$ cat config.mk
export PLATFORM = asap7
export DESIGN_NAME = serial_adder
export DESIGN_NICKNAME = d
export VERILOG_FILES = /design/src/rtl/serial_adder_pkg.sv /design/src/rtl/serial_adder_full_adder.sv /design/src/rtl/serial_adder.sv
export SDC_FILE = /design/constraint.sdc
export NUM_CORES = 1
export LEC_CHECK = 0
export ABC_AREA = 1
export ABC_CLOCK_PERIOD_IN_PS = 450
export BUFFER_PORTS_ARGS = -buffer_cell BUFx2_ASAP7_75t_R
export CAP_MARGIN = 30
export CORE_MARGIN = 1
export CORE_UTILIZATION = 53
export CORNER = WC
export CTS_BUF_LIST = BUFx16f_ASAP7_75t_R
export DETAILED_ROUTE_END_ITERATION = 7
export HOLD_SLACK_MARGIN = 3.0
export PLACE_DENSITY = 0.83
export SLEW_MARGIN = 20
export SYNTH_ARGS = -nofsm -noshare
export SYNTH_HDL_FRONTEND = slang
export SYNTH_SLANG_ARGS = --single-unit
$ cat constraint.sdc
# times in ps, capacitances in fF
create_clock -name clk -period 450 [get_ports clk]
set_clock_uncertainty 10 [all_clocks]
set_input_delay 22.5 -clock clk [delete_from_list [all_inputs] [get_ports clk]]
set_output_delay 22.5 -clock clk [all_outputs]
set_load 1 [all_outputs]
$ cat src/rtl/serial_adder_pkg.sv
// Shared definitions for the bit-serial adder: state encoding and defaults.
package serial_adder_pkg;

  localparam int DEFAULT_WIDTH = 8;

  typedef enum logic [1:0] {
    IDLE = 2'd0,
    RUN  = 2'd1,
    DONE = 2'd2
  } state_t;

  // Bit counter width: enough to count WIDTH steps, never narrower than one bit.
  function automatic int cnt_width(input int w);
    return (w > 1) ? $clog2(w) : 1;
  endfunction

endpackage

$ cat src/rtl/serial_adder_full_adder.sv
// Single-bit full-adder cell used as the per-bit datapath of the serial adder.
module full_adder (
  input  logic a,
  input  logic b,
  input  logic cin,
  output logic s,
  output logic cout
);

  assign s    = a ^ b ^ cin;
  assign cout = (a & b) | (cin & (a ^ b));

endmodule

$ cat src/rtl/serial_adder.sv
// Bit-serial adder: one full-adder cell processes operands LSB first over
// WIDTH cycles, then a one-cycle done pulse presents sum and carry-out.
module serial_adder
  import serial_adder_pkg::*;
#(
  parameter int WIDTH = DEFAULT_WIDTH
) (
  input  logic             clk,
  input  logic             rst,
  input  logic             start,
  input  logic [WIDTH-1:0] a,
  input  logic [WIDTH-1:0] b,
  input  logic             cin,
  output logic             busy,
  output logic             done,
  output logic [WIDTH-1:0] sum,
  output logic             cout
);

  localparam int CW = cnt_width(WIDTH);

  state_t           r_state;
  logic [WIDTH-1:0] r_a;
  logic [WIDTH-1:0] r_b;
  logic [WIDTH-1:0] r_sum;
  logic             r_carry;
  logic             r_cout;
  logic [CW-1:0]    r_cnt;
  logic             r_busy;
  logic             r_done;

  logic             w_s;
  logic             w_c;
  logic             w_last;
  logic [WIDTH-1:0] w_sum_shift;

  full_adder u_fa (
    .a    (r_a[0]),
    .b    (r_b[0]),
    .cin  (r_carry),
    .s    (w_s),
    .cout (w_c)
  );

  assign w_last = (r_cnt == CW'(WIDTH - 1));

  // Sum register shifts right with the new bit entering at the MSB; written
  // as shift-then-overwrite so it also works when WIDTH is 1.
  always_comb begin
    w_sum_shift            = r_sum >> 1;
    w_sum_shift[WIDTH-1]   = w_s;
  end

  // Control FSM plus datapath registers; busy/done are registered alongside the state.
  always_ff @(posedge clk or posedge rst) begin
    if (rst) begin
      r_state <= IDLE;
      r_a     <= '0;
      r_b     <= '0;
      r_sum   <= '0;
      r_carry <= 1'b0;
      r_cout  <= 1'b0;
      r_cnt   <= '0;
      r_busy  <= 1'b0;
      r_done  <= 1'b0;
    end else begin
      case (r_state)
        IDLE: begin
          if (start) begin
            r_a     <= a;
            r_b     <= b;
            r_carry <= cin;
            r_cnt   <= '0;
            r_busy  <= 1'b1;
            r_state <= RUN;
          end
        end
        RUN: begin
          r_sum   <= w_sum_shift;
          r_a     <= r_a >> 1;
          r_b     <= r_b >> 1;
          r_carry <= w_c;
          if (w_last) begin
            // Counter is left at WIDTH-1 on the final step so it never wraps.
            r_cout  <= w_c;
            r_busy  <= 1'b0;
            r_done  <= 1'b1;
            r_state <= DONE;
          end else begin
            r_cnt <= r_cnt + CW'(1);
          end
        end
        DONE: begin
          r_done  <= 1'b0;
          r_state <= IDLE;
        end
        default: begin
          r_busy  <= 1'b0;
          r_done  <= 1'b0;
          r_state <= IDLE;
        end
      endcase
    end
  end

  assign busy = r_busy;
  assign done = r_done;
  assign sum  = r_sum;
  assign cout = r_cout;

endmodule

; Word level (Yosys, flattened, before mapping)
; Cells that the tools add are included.
[word_totals]
regBits = 33
latch_bits = 0
ramBits = 0
romBits = 0
input_bits = 20
out_inout_bits = 11
word_cells = 48
mem_count = 0
[classes]
n_addsub = 1
mul = 0
div = 0
n_lt_le_gt_ge = 0
n_eq_ne = 6
n_shift = 0
muxes = 17
n_bitwise = 7
n_reduce_logical = 8
[op_table]
columns = cell, count
row1 = $pmux W8 S2, 2
row2 = $mux W8, 2
row3 = $reduce_and A2 Y1, 4
row4 = $mux W3, 2
row5 = $ne A2 B2 Y1 const B, 3
row6 = $pmux W3 S2, 1
row7 = $reduce_and A3 Y1, 2
row8 = $mux W1, 4
row9 = $mux W2, 2
row10 = $pmux W1 S2, 2
row11 = $pmux W2 S2, 1
row12 = $add A3 B1 Y3 const B, 1
row13 = $eq A3 B3 Y1 const B, 1
row14 = $pmux W1 S3, 1
row15 = $and A1 B1 Y1, 2
row16 = $eq A2 B1 Y1 const B, 1
row17 = $eq A2 B2 Y1 const B, 1
row18 = $logic_not A2 Y1, 1
row19 = $not A1 Y1, 2
row20 = $reduce_bool A2 Y1, 1
row21 = $xor A1 B1 Y1, 2
row22 = $or A1 B1 Y1, 1

; Longest topological paths before layout
; Gate-level depths: netlist (run 1).
[logic_depth]
depth_word = 4
mapped_depth = 6

; Hierarchy
; A second synthesis (run 1) with hierarchy kept.
[hier_totals]
cells_unflattened = 182
area_unflattened_um2 = 27.177
[by_module_without_submodules]
columns = mod, n_inst, cells_per_inst, area_per_inst_um2, seq_area_each_um2
row1 = serial_adder, 1, 179, 26.827, 12.510
row2 = full_adder, 1, 3, 0.350, 0.000

; Worst setup path after synthesis (run 1)
; OpenSTA, ideal clock, no wires.
[synth_timing]
path_type = reg-to-reg
start = register r_state[1]
end = register r_cout (netlist: cout)
setup_time_ps = 36.6
arrival_time_ps = 291.6
required_time_ps = 403.4
slack_ps = 111.9
path_stages_with_launch = 7
synth_period_minus_slack_ps = 338.1
cell_sequence = DFFASRHQNx1 > INVx4 > NOR2x2 > INVx4 > BUFx6f > OAI21x1 > NAND2x1
[synth_via]
elab_chain_cells = 2
[synth_lines]
columns = element, line
row1 = start: declaration, serial_adder.sv:22  ; state_t r_state;
row2 = start signal: assignment, serial_adder.sv:57  ; r_state <= IDLE;
row3 = start signal: assignment, serial_adder.sv:75  ; r_state <= RUN;
row4 = start signal: assignment, serial_adder.sv:88  ; r_state <= DONE;
row5 = $eq A2 B1 Y1, serial_adder.sv:67  ; case (r_state)
row6 = $reduce_and A2 Y1 (no line), --
row7 = end signal: assignment, serial_adder.sv:85  ; r_cout <= w_c;
row8 = end: declaration, serial_adder.sv:27  ; logic r_cout;
; No other way between the ends.
; A chain may end at the register's enable or synchronous reset.

; Worst setup path after layout (run 1)
[layout_timing]
start = register r_state[0]
end = register r_b[5]
[layout_via]
elab_chain_cells = 3
[layout_lines]
columns = element, line
row1 = $eq A2 B1 Y1 / $logic_not A2 Y1 (equally long branches), serial_adder.sv:67
row2 = $reduce_bool A2 Y1 (no line) / $ne A2 B2 Y1 (equally long branches), --
row3 = $reduce_and A2 Y1 (no line), --
row4 = end signal: assignment, serial_adder.sv:81  ; r_b <= r_b >> 1;
row5 = end: declaration, serial_adder.sv:24  ; logic [WIDTH-1:0] r_b;
; Several ways; a longest one is shown, not always the timed one.

==> out/results.tsv, run 1 <==
metric	value	unit
status	complete, no violations	
Startpoint Class	flop	
M4 Wirelength	27	um
Max transition margin	32.9	%
Critical R2R Launch	r_state[0]$_DFFE_PP0P_	
DR WL/cell	1.34	um
worst path arrival time	377	ps
largest net degree at the start of global routing	34	
final setup vio count	0	
Die Footprint	84.4	sq um
hold_sp	b[7]	
first-pass GRT wire length	746	um
register area share after synthesis	45.7	%
PortBufs	30	
YS warnings	1	
total number of vias	1704	
initial drt markers	20	
Period minus WS final	367	ps
Die Width	9.19	um
Yosys reg bits	33	
Resized Gates After CTS	0	
worst slack, placed	84.0	ps
Final nets	287	
Syn-to-layout area delta	26.9	%
Comb pwr share	47.5	%
CTS Sinks	33	
register area	12.5	sq um
CTS Buffer Depth	2	
setup repair after global routing missed its margin	false	
worst skew pair latency	55	ps
maximum vdd drop	2900	uV
Multi-input gate area	12.5	sq um
final setup margin	83.3	ps
hold violation total from the final report	0	
Core Region	50.0	sq um
antenna cell count	0	
Routed M2 length	169	um
Worst Hold Class	in2reg	
CTS H-Tree Depth	2	
design area	34.8	sq um
initial core utilization	54.7	%
crit path kind	reg2reg	
final non-filler cell total	319	
dpl hpwl	313	um
Leak	317	nW
Switch Pwr	0.173	mW
clk slew on worst S/H paths	14	ps
Critical Path Sink Type	flop	
Power Dens Cells	12700	mW/mm^2
Cells after Synth	184	
TNS Setup	0	ps
WL final	427	um
ANT nets after route	0	
FMAX	2730	MHz
routability cong.	0.505	
Vias/cell	5.34	
Tot Pwr	0.443	mW
internal power consumption	0.269	mW
fillers	274	
max cap viols	0	
Post-CTS Repair Setup Buffers	0	
Placed Instances	294	
GRT overflow	0	
final period utilization	81.5	%
Root Driver	BUFx16f	
Detailed Routing Iterations Pass 1	2	
Data required, critical path	460	ps
vias in the first global route	1737	
Clk network pwr share	20.0	%
Cell Rows	26	
CP startpoint	r_state[0]$_DFFE_PP0P_	
chip height	9.19	um
GRT Util Overall	6.90	%
TritonCTS clock tree	done	
library cells used by synthesis	23	
worst-path fanout max	18	
Syn Std Cell Area	27.4	sq um
Syn Area/Cell	0.149	sq um
DRC viols	0	
Least-Margin Pin Slew	215	ps
dpl cell area	31.8	sq um
switching part of the total	39.2	%
final core utilization	69.5	%
wire length on M3	210	um
total CTS buffers	5	
sequential share of power	32.4	%
Post-CTS Hold Buffers	17	
Hold WS	12.8	ps
max-slew violations	0	
# IOs	31	
share of cells above drive strength 1	31.1	%
## per-layer routing
| metal | global-route usage, % | share of wire [%] |
|---|---|---|
| M2 | 14.7 | 40 |
| M3 | 13.1 | 49 |
| M4 | 2.78 | 6.3 |
| M5 | 3.45 | 4.9 |
| M6 | 0 | 0 |
| M7 | 0 | 0 |
## worst max-delay path, cell delays in order (launching register included)
cell,delay [ps]
DFFASRHQNx1,120
INVx3,25
OAI21x1,27
BUFx2,76
AND2x2,52
AOI21x1,18
## synth_stat cells
library cell,count,share of area (%)
BUFx12f,1,0.96
INVx3,1,0.27
BUFx3,4,1.3
TIEHIx1,1,0.16
FAx1,1,0.75
INVx1,20,3.2
NOR3x1,16,9.4
NAND2x1,21,6.7
NOR2x1,25,8.0
BUFx2,2,0.53
AO21x1,8,2.6
OAI21x1,4,1.7
AOI21x1,18,7.7
OAI22x1,2,1.1
AND2x2,17,5.4
NOR2x2,1,0.53
DFFASRHQNx1,33,46
AND3x1,1,0.32
NAND3x1,1,0.59
BUFx6f,3,1.6
AO22x1,1,0.48
XOR2x2,1,0.59
INVx4,2,0.64
## cell usage in the layout, fill, tap and decap left out, types with 2 or more instances in the layout
master / netlist / final
AO21x1: 8 / 8
INVx1: 20 / 20
BUFx16f: 0 / 5
TIEHIx1: 1 / 33
DFFASRHQNx1: 33 / 33
OAI21x1: 4 / 4
INVx2: 0 / 3
NAND2x1: 21 / 21
AND2x2: 17 / 17
NOR3x1: 16 / 16
NOR2x1: 25 / 25
OAI22x1: 2 / 2
INVx4: 2 / 2
BUFx2: 2 / 52
AOI21x1: 18 / 18
## final cells by class
class,instances,area share [%]
tie,33,4.15
tap,52,4.36
timing repair buffer,53,11.2
multi-input combinational,117,36.0
inverter,23,3.27
clock buffer,5,4.61
clock inverter,3,0.461
sequential,33,36.0
## sequential cells by signal, summed over array words and instances, names as in the netlist
register	count
r_a	8
r_b	8
sum	8
r_cnt	3
r_state	2
busy	1
cout	1
done	1
r_carry	1
## power groups by stage
stage,logic [mW],registers [mW],clock network (mW)
global route,0.223,0.146,0.0917
detailed placement,0.210,0.144,0
global placement,0.206,0.144,0
finish,0.210,0.144,0.0887
CTS,0.212,0.144,0.0901
floorplan,0.197,0.138,0
## worst paths after layout
path | to | slack, ps | depth (start not counted)
max in group asynchronous | r_b[4]$_DFFE_PP0P_ | 371 | 2
max reg2reg | r_b[5]$_DFFE_PP0P_ | 83 | 5
min reg2reg | r_cnt[2]$_DFFE_PP0P_ | 78 | 1
min | r_b[7]$_DFFE_PP0P_ | 13 | 4
max | r_b[5]$_DFFE_PP0P_ | 83 | 5
min in group asynchronous | sum[6]$_DFFE_PP0P_ | 16 | 2
## logic make-up (layout without fill, tap and decap cells)
logic type               Yosys count  count (layout)  share of synthesized area, %
AND/OR/NAND/NOR                   82              82                          30.9
AO/OA/AOI/OAI                     33              33                          13.5
flip-flops                        33              33                          45.7
buffers and inverters             33              84                          8.46
adder cells (fa/ha/maj)            1               1                         0.745
other                              1              33                         0.160
XOR/XNOR                           1               1                         0.585
Note: power is estimated with default switching activity, not from simulation.
==> inputs of run 2 (changes only) <==
--- a/config.mk
+++ b/config.mk
@@ -6,7 +6,7 @@
 export NUM_CORES = 1
 export LEC_CHECK = 0
 export ABC_AREA = 1
-export ABC_CLOCK_PERIOD_IN_PS = 450
+export ABC_CLOCK_PERIOD_IN_PS = 360
 export BUFFER_PORTS_ARGS = -buffer_cell BUFx2_ASAP7_75t_R
 export CAP_MARGIN = 30
 export CORE_MARGIN = 1
==> constraint.sdc (replaced) <==
# times in ps, capacitances in fF
create_clock -name clk -period 360 [get_ports clk]
set_clock_uncertainty 10 [all_clocks]
set_input_delay 18 -clock clk [delete_from_list [all_inputs] [get_ports clk]]
set_output_delay 18 -clock clk [all_outputs]
set_load 1 [all_outputs]
==> run 2 against run 1 <==
Compared with the run above:
- critical path type unchanged
- first-iteration DRC count is 70% lower
- register-to-register slack got worse by 71 ps
- sequential share of layout area down 0.34 points
- cell count grew 0.63%
- global-route usage increased by 0.33 points
- final area grew 0.96%
- critical endpoint is now r_carry$_DFFE_PP0P_
==> out/results.tsv, run 2 (synthesized netlist as in run 1, its figures left out) <==
metric	value	unit
total number of vias	1755	
initial core utilization	54.7	%
commonest non-fill, non-tap cell in the layout	BUFx2	
crit path kind	reg2reg	
CTS Buffer Depth	2	
share of cells above drive strength 1	32.0	%
Critical Path Sink Type	flop	
antenna cell count	0	
total CTS buffers	5	
Post-CTS Hold Buffers	17	
setup repair after global routing missed its margin	false	
chip height	9.19	um
status	complete, no violations	
vias in the first global route	1862	
max cap viols	0	
Syn-to-layout area delta	28.2	%
clk slew on worst S/H paths	14	ps
design area	35.1	sq um
PortBufs	30	
Cell Rows	26	
Power Dens Cells	16000	mW/mm^2
Root Driver	BUFx16f	
Vias/cell	5.47	
CTS H-Tree Depth	2	
Data required, critical path	370	ps
routability cong.	0.503	
first-pass GRT wire length	782	um
maximum vdd drop	4220	uV
Least-Margin Pin Slew	214	ps
FMAX	2880	MHz
max-slew violations	0	
CTS Sinks	33	
# IOs	31	
Die Footprint	84.4	sq um
fillers	276	
final setup vio count	0	
Worst Hold Class	in2reg	
largest net degree at the start of global routing	34	
Core Region	50.0	sq um
Final nets	289	
WL final	444	um
DR WL/cell	1.38	um
Max transition margin	33.0	%
Post-CTS Repair Setup Buffers	0	
ANT nets after route	0	
GRT Util Overall	7.23	%
GRT overflow	0	
dpl hpwl	330	um
worst path arrival time	358	ps
TritonCTS clock tree	done	
initial drt markers	6	
most frequent cells in the layout	BUFx2, DFFASRHQNx1, TIEHIx1	
dpl cell area	32.1	sq um
hold violation total from the final report	0	
Startpoint Class	flop	
Die Width	9.19	um
Resized Gates After CTS	0	
Detailed Routing Iterations Pass 1	2	
DRC viols	0	
TNS Setup	0	ps
worst skew pair latency	55	ps
final period utilization	96.5	%
Leak	327	nW
Period minus WS final	347	ps
worst-path fanout max	18	
## run 2: final cells by class
type / count / area [sq um] / share of cell area [%]
Clock inverter: 3 / 0.175 / 0.498
Multi-Input combinational cell: 117 / 12.5 / 35.7
Sequential cell: 33 / 12.5 / 35.6
Timing Repair Buffer: 55 / 4.20 / 12.0
Inverter: 23 / 1.14 / 3.24
Tie cell: 33 / 1.44 / 4.11
Tap cell: 52 / 1.52 / 4.32
Clock buffer: 5 / 1.60 / 4.57
## run 2: final timing paths
kind | start | endpoint | slack [ps] | cells after the start
worst min register to register | r_b[7]$_DFFE_PP0P_ | r_b[7]$_DFFE_PP0P_ | 78 | 1
max in group asynchronous | rst | r_a[7]$_DFFE_PP0P_ | 285 | 2
worst max register to register | r_state[0]$_DFFE_PP0P_ | r_carry$_DFFE_PP0P_ | 13 | 4
worst max-delay path | r_state[0]$_DFFE_PP0P_ | r_carry$_DFFE_PP0P_ | 13 | 4
min in group asynchronous | rst | sum[6]$_DFFE_PP0P_ | 12 | 2
worst min-delay path | b[7] | r_b[7]$_DFFE_PP0P_ | 8 | 4
## run 2: metal layers
layer	wire length, um	vias to the layer above	global-route usage [%]
M7	0	-	0
M6	0	0	0
M5	17	0	2.75
M4	42	19	3.35
M3	226	89	15.0
M2	158	943	14.2
M1	-	704	-
## run 2: per-stage QoR
stage	hold slack [ps]	worst slack, ps	total power [mW]	std cells	util, %
global route	8.94	0.294	0.586	321	70.2
floorplan	12.5	21.9	0.418	216	-
detailed placement	40.6	15.2	0.451	296	64.1
CTS	8.99	14.1	0.567	321	70.2
global placement	41.8	20.7	0.446	296	64.1
finish	8.15	12.7	0.562	321	70.2
## run 2: worst max-delay path, stage by stage (launching register included)
cell         delay [ps]
DFFASRHQNx1         125
NOR2x2               61
INVx4                54
NAND2x1              31
AOI21x1              22
## run 2: power by group
group          internal (mW)  leakage [nW]  switching (mW)  total [mW]
Combinational          0.121           212           0.152       0.273
Clock                 0.0763          37.5          0.0354       0.112
Sequential             0.146          77.2          0.0320       0.178
Total                  0.342           327           0.219       0.562
==> inputs of run 3 (changes only) <==
--- a/config.mk
+++ b/config.mk
@@ -16,6 +16,7 @@
 export DETAILED_ROUTE_END_ITERATION = 7
 export HOLD_SLACK_MARGIN = 3.0
 export PLACE_DENSITY = 0.83
+export REMOVE_ABC_BUFFERS = 1
 export SLEW_MARGIN = 20
 export SYNTH_ARGS = -nofsm -noshare
 export SYNTH_HDL_FRONTEND = slang
==> run 3 against run 2 <==
Compared with the run above:
- combinational power barely moved
- maximum frequency up 1.1%
- first-iteration DRC count rose to 4.5 times the previous value
- setup slack better by 3.6 ps
- sequential power hardly changed
- global-route usage fell by 0.63 points
- sequential share of layout area barely moved
- hold slack got worse by 0.27 ps
- total power is 0.51% lower
- die area is the same
- count of clock-buffer cells in the layout unchanged
- routed wire length shrank 4.3%
- largest cell class unchanged
- largest power group unchanged
==> out/results.tsv, run 3 (synthesized netlist as in run 1, its figures left out) <==
metric	value	unit
Slowest-stage cell, CP	DFFASRHQNx1	
routability cong.	0.504	
PortBufs	30	
total number of vias	1764	
Comb pwr share	48.8	%
dpl hpwl	302	um
Startpoint Class	flop	
Syn-to-layout area delta	28.0	%
worst path arrival time	354	ps
chip height	9.19	um
Critical Path Sink Type	flop	
GRT Util Overall	6.59	%
Die Footprint	84.4	sq um
slowest cell delay on critical path	114	ps
Tot Pwr	0.559	mW
Final nets	289	
final setup vio count	0	
setup repair after global routing missed its margin	false	
total CTS buffers	5	
FMAX	2910	MHz
final setup margin	16.3	ps
fillers	233	
share of cells above drive strength 1	31.3	%
hold violation total from the final report	0	
most frequent cells in the layout	BUFx2, DFFASRHQNx1, TIEHIx1	
Power Dens Cells	15900	mW/mm^2
max-slew violations	0	
Core Region	50.0	sq um
Leak	327	nW
Post-CTS Repair Setup Buffers	0	
Multi-input gate area	12.5	sq um
CTS Buffer Depth	2	
CTS Sinks	33	
worst skew pair latency	54	ps
first-pass GRT wire length	725	um
final non-filler cell total	320	
R2R setup slack	16	ps
DR WL/cell	1.33	um
WL final	425	um
final core utilization	70.1	%
Root Driver	BUFx16f	
TritonCTS clock tree	done	
Detailed Routing Iterations Pass 1	3	
worst-path fanout max	9	
Die Width	9.19	um
final period utilization	95.5	%
status	complete, no violations	
clk slew on worst S/H paths	13	ps
FF-to-FF path depth	4	
GRT overflow	0	
initial drt markers	27	
Placed Instances	296	
CP cell instances	BUFx2 > AND3x1 > NOR2x1 > AOI21x1	
commonest non-fill, non-tap cell in the layout	BUFx2	
ANT nets after route	0	
Max transition margin	32.0	%
Worst Hold Class	in2reg	
largest net degree at the start of global routing	34	
switching part of the total	38.8	%
worst slack, placed	19.4	ps
register area	12.5	sq um
internal power consumption	0.342	mW
Cell Rows	26	
hold_sp	b[7]	
initial core utilization	54.7	%
# IOs	31	
Vias/cell	5.51	
Critical R2R Launch	r_state[0]$_DFFE_PP0P_	
FF-to-FF End	busy$_DFFE_PP0P_	
CP delay by family, top	flip-flops	
Period minus WS final	344	ps
Buf/Inv on CP	1	
crit path kind	reg2reg	
Data required, critical path	370	ps
CTS H-Tree Depth	2	
Clk network pwr share	19.7	%
maximum vdd drop	4280	uV
DRC viols	0	
Least-Margin Pin Slew	218	ps
vias in the first global route	1701	
Worst Hold Path EP	r_b[7]$_DFFE_PP0P_	
max cap viols	0	
Switch Pwr	0.217	mW
sequential share of power	31.5	%
hold depth	4	
antenna cell count	0	
[run 3: changes by cell type in the layout (fill, tap and decap cells not counted)]
cell	change
BUFx2	+1
INVx2	-2
BUFx3	-2
INVx1	+1
BUFx6f	+1
[run 3: how the worst max path moves through the flow]
stage / startpoint / end / cells past startpoint / slack (ps)
after global placement: r_state[0]$_DFFE_PP0P_ / busy$_DFFE_PP0P_ / 4 / 24
after detailed placement: r_state[0]$_DFFE_PP0P_ / busy$_DFFE_PP0P_ / 4 / 19
after CTS: r_state[0]$_DFFE_PP0P_ / busy$_DFFE_PP0P_ / 4 / 17
final: r_state[0]$_DFFE_PP0P_ / busy$_DFFE_PP0P_ / 4 / 16
after floorplan: r_state[0]$_DFFE_PP0P_ / r_a[7]$_DFFE_PP0P_ / 4 / -230
after global routing: r_state[0]$_DFFE_PP0P_ / busy$_DFFE_PP0P_ / 4 / 7
[run 3: through the flow]
step                setup TNS, ps  hold WS (ps)  instance area (sq um)
detailed placement              0          40.1                   32.1
global route                    0          7.92                   35.1
finish                          0          7.88                   35.1
global placement                0          40.2                   32.1
floorplan                   -5925          12.5                   27.6
CTS                             0          7.17                   35.1
[run 3: what timing repair did]
action | in CTS | in global routing
endpoints found under the setup margin | 0 | 0
hold buffers | 17 | 0
endpoints found under the hold margin | 17 | 0
gates resized for setup | 0 | 0
[run 3: power groups by stage]
stage               combinational, mW  sequential, mW  clock (mW)
global placement                0.268           0.177           0
CTS                             0.275           0.177       0.111
finish                          0.273           0.176       0.110
detailed placement              0.271           0.178           0
global route                    0.287           0.179       0.113
floorplan                       0.218           0.183           0
[run 3: layer usage]
layer	wire length [um]	share of wire, %	GRT usage, %
M2	163	38	14.5
M3	209	49	12.3
M4	27	6.4	2.54
M5	25	5.9	3.10
M6	0	0	0
M7	0	0	0
[run 3: layout make-up]
type | count | area share [%]
inverter | 23 | 3.24
timing repair buffer | 55 | 12.1
clock buffer | 5 | 4.57
tie | 33 | 4.11
multi-input combinational | 117 | 35.7
tap | 52 | 4.32
clock inverter | 2 | 0.291
sequential | 33 | 35.7
[run 3: worst register-to-register path, delay by kind of cell, from the launching register on]
| family | cells | stage delay [ps] |
|---|---|---|
| AOI/OAI and AO/OA | 1 | 20 |
| buffers and inverters | 1 | 78 |
| and+or+nand+nor | 2 | 88 |
| DFF | 1 | 114 |
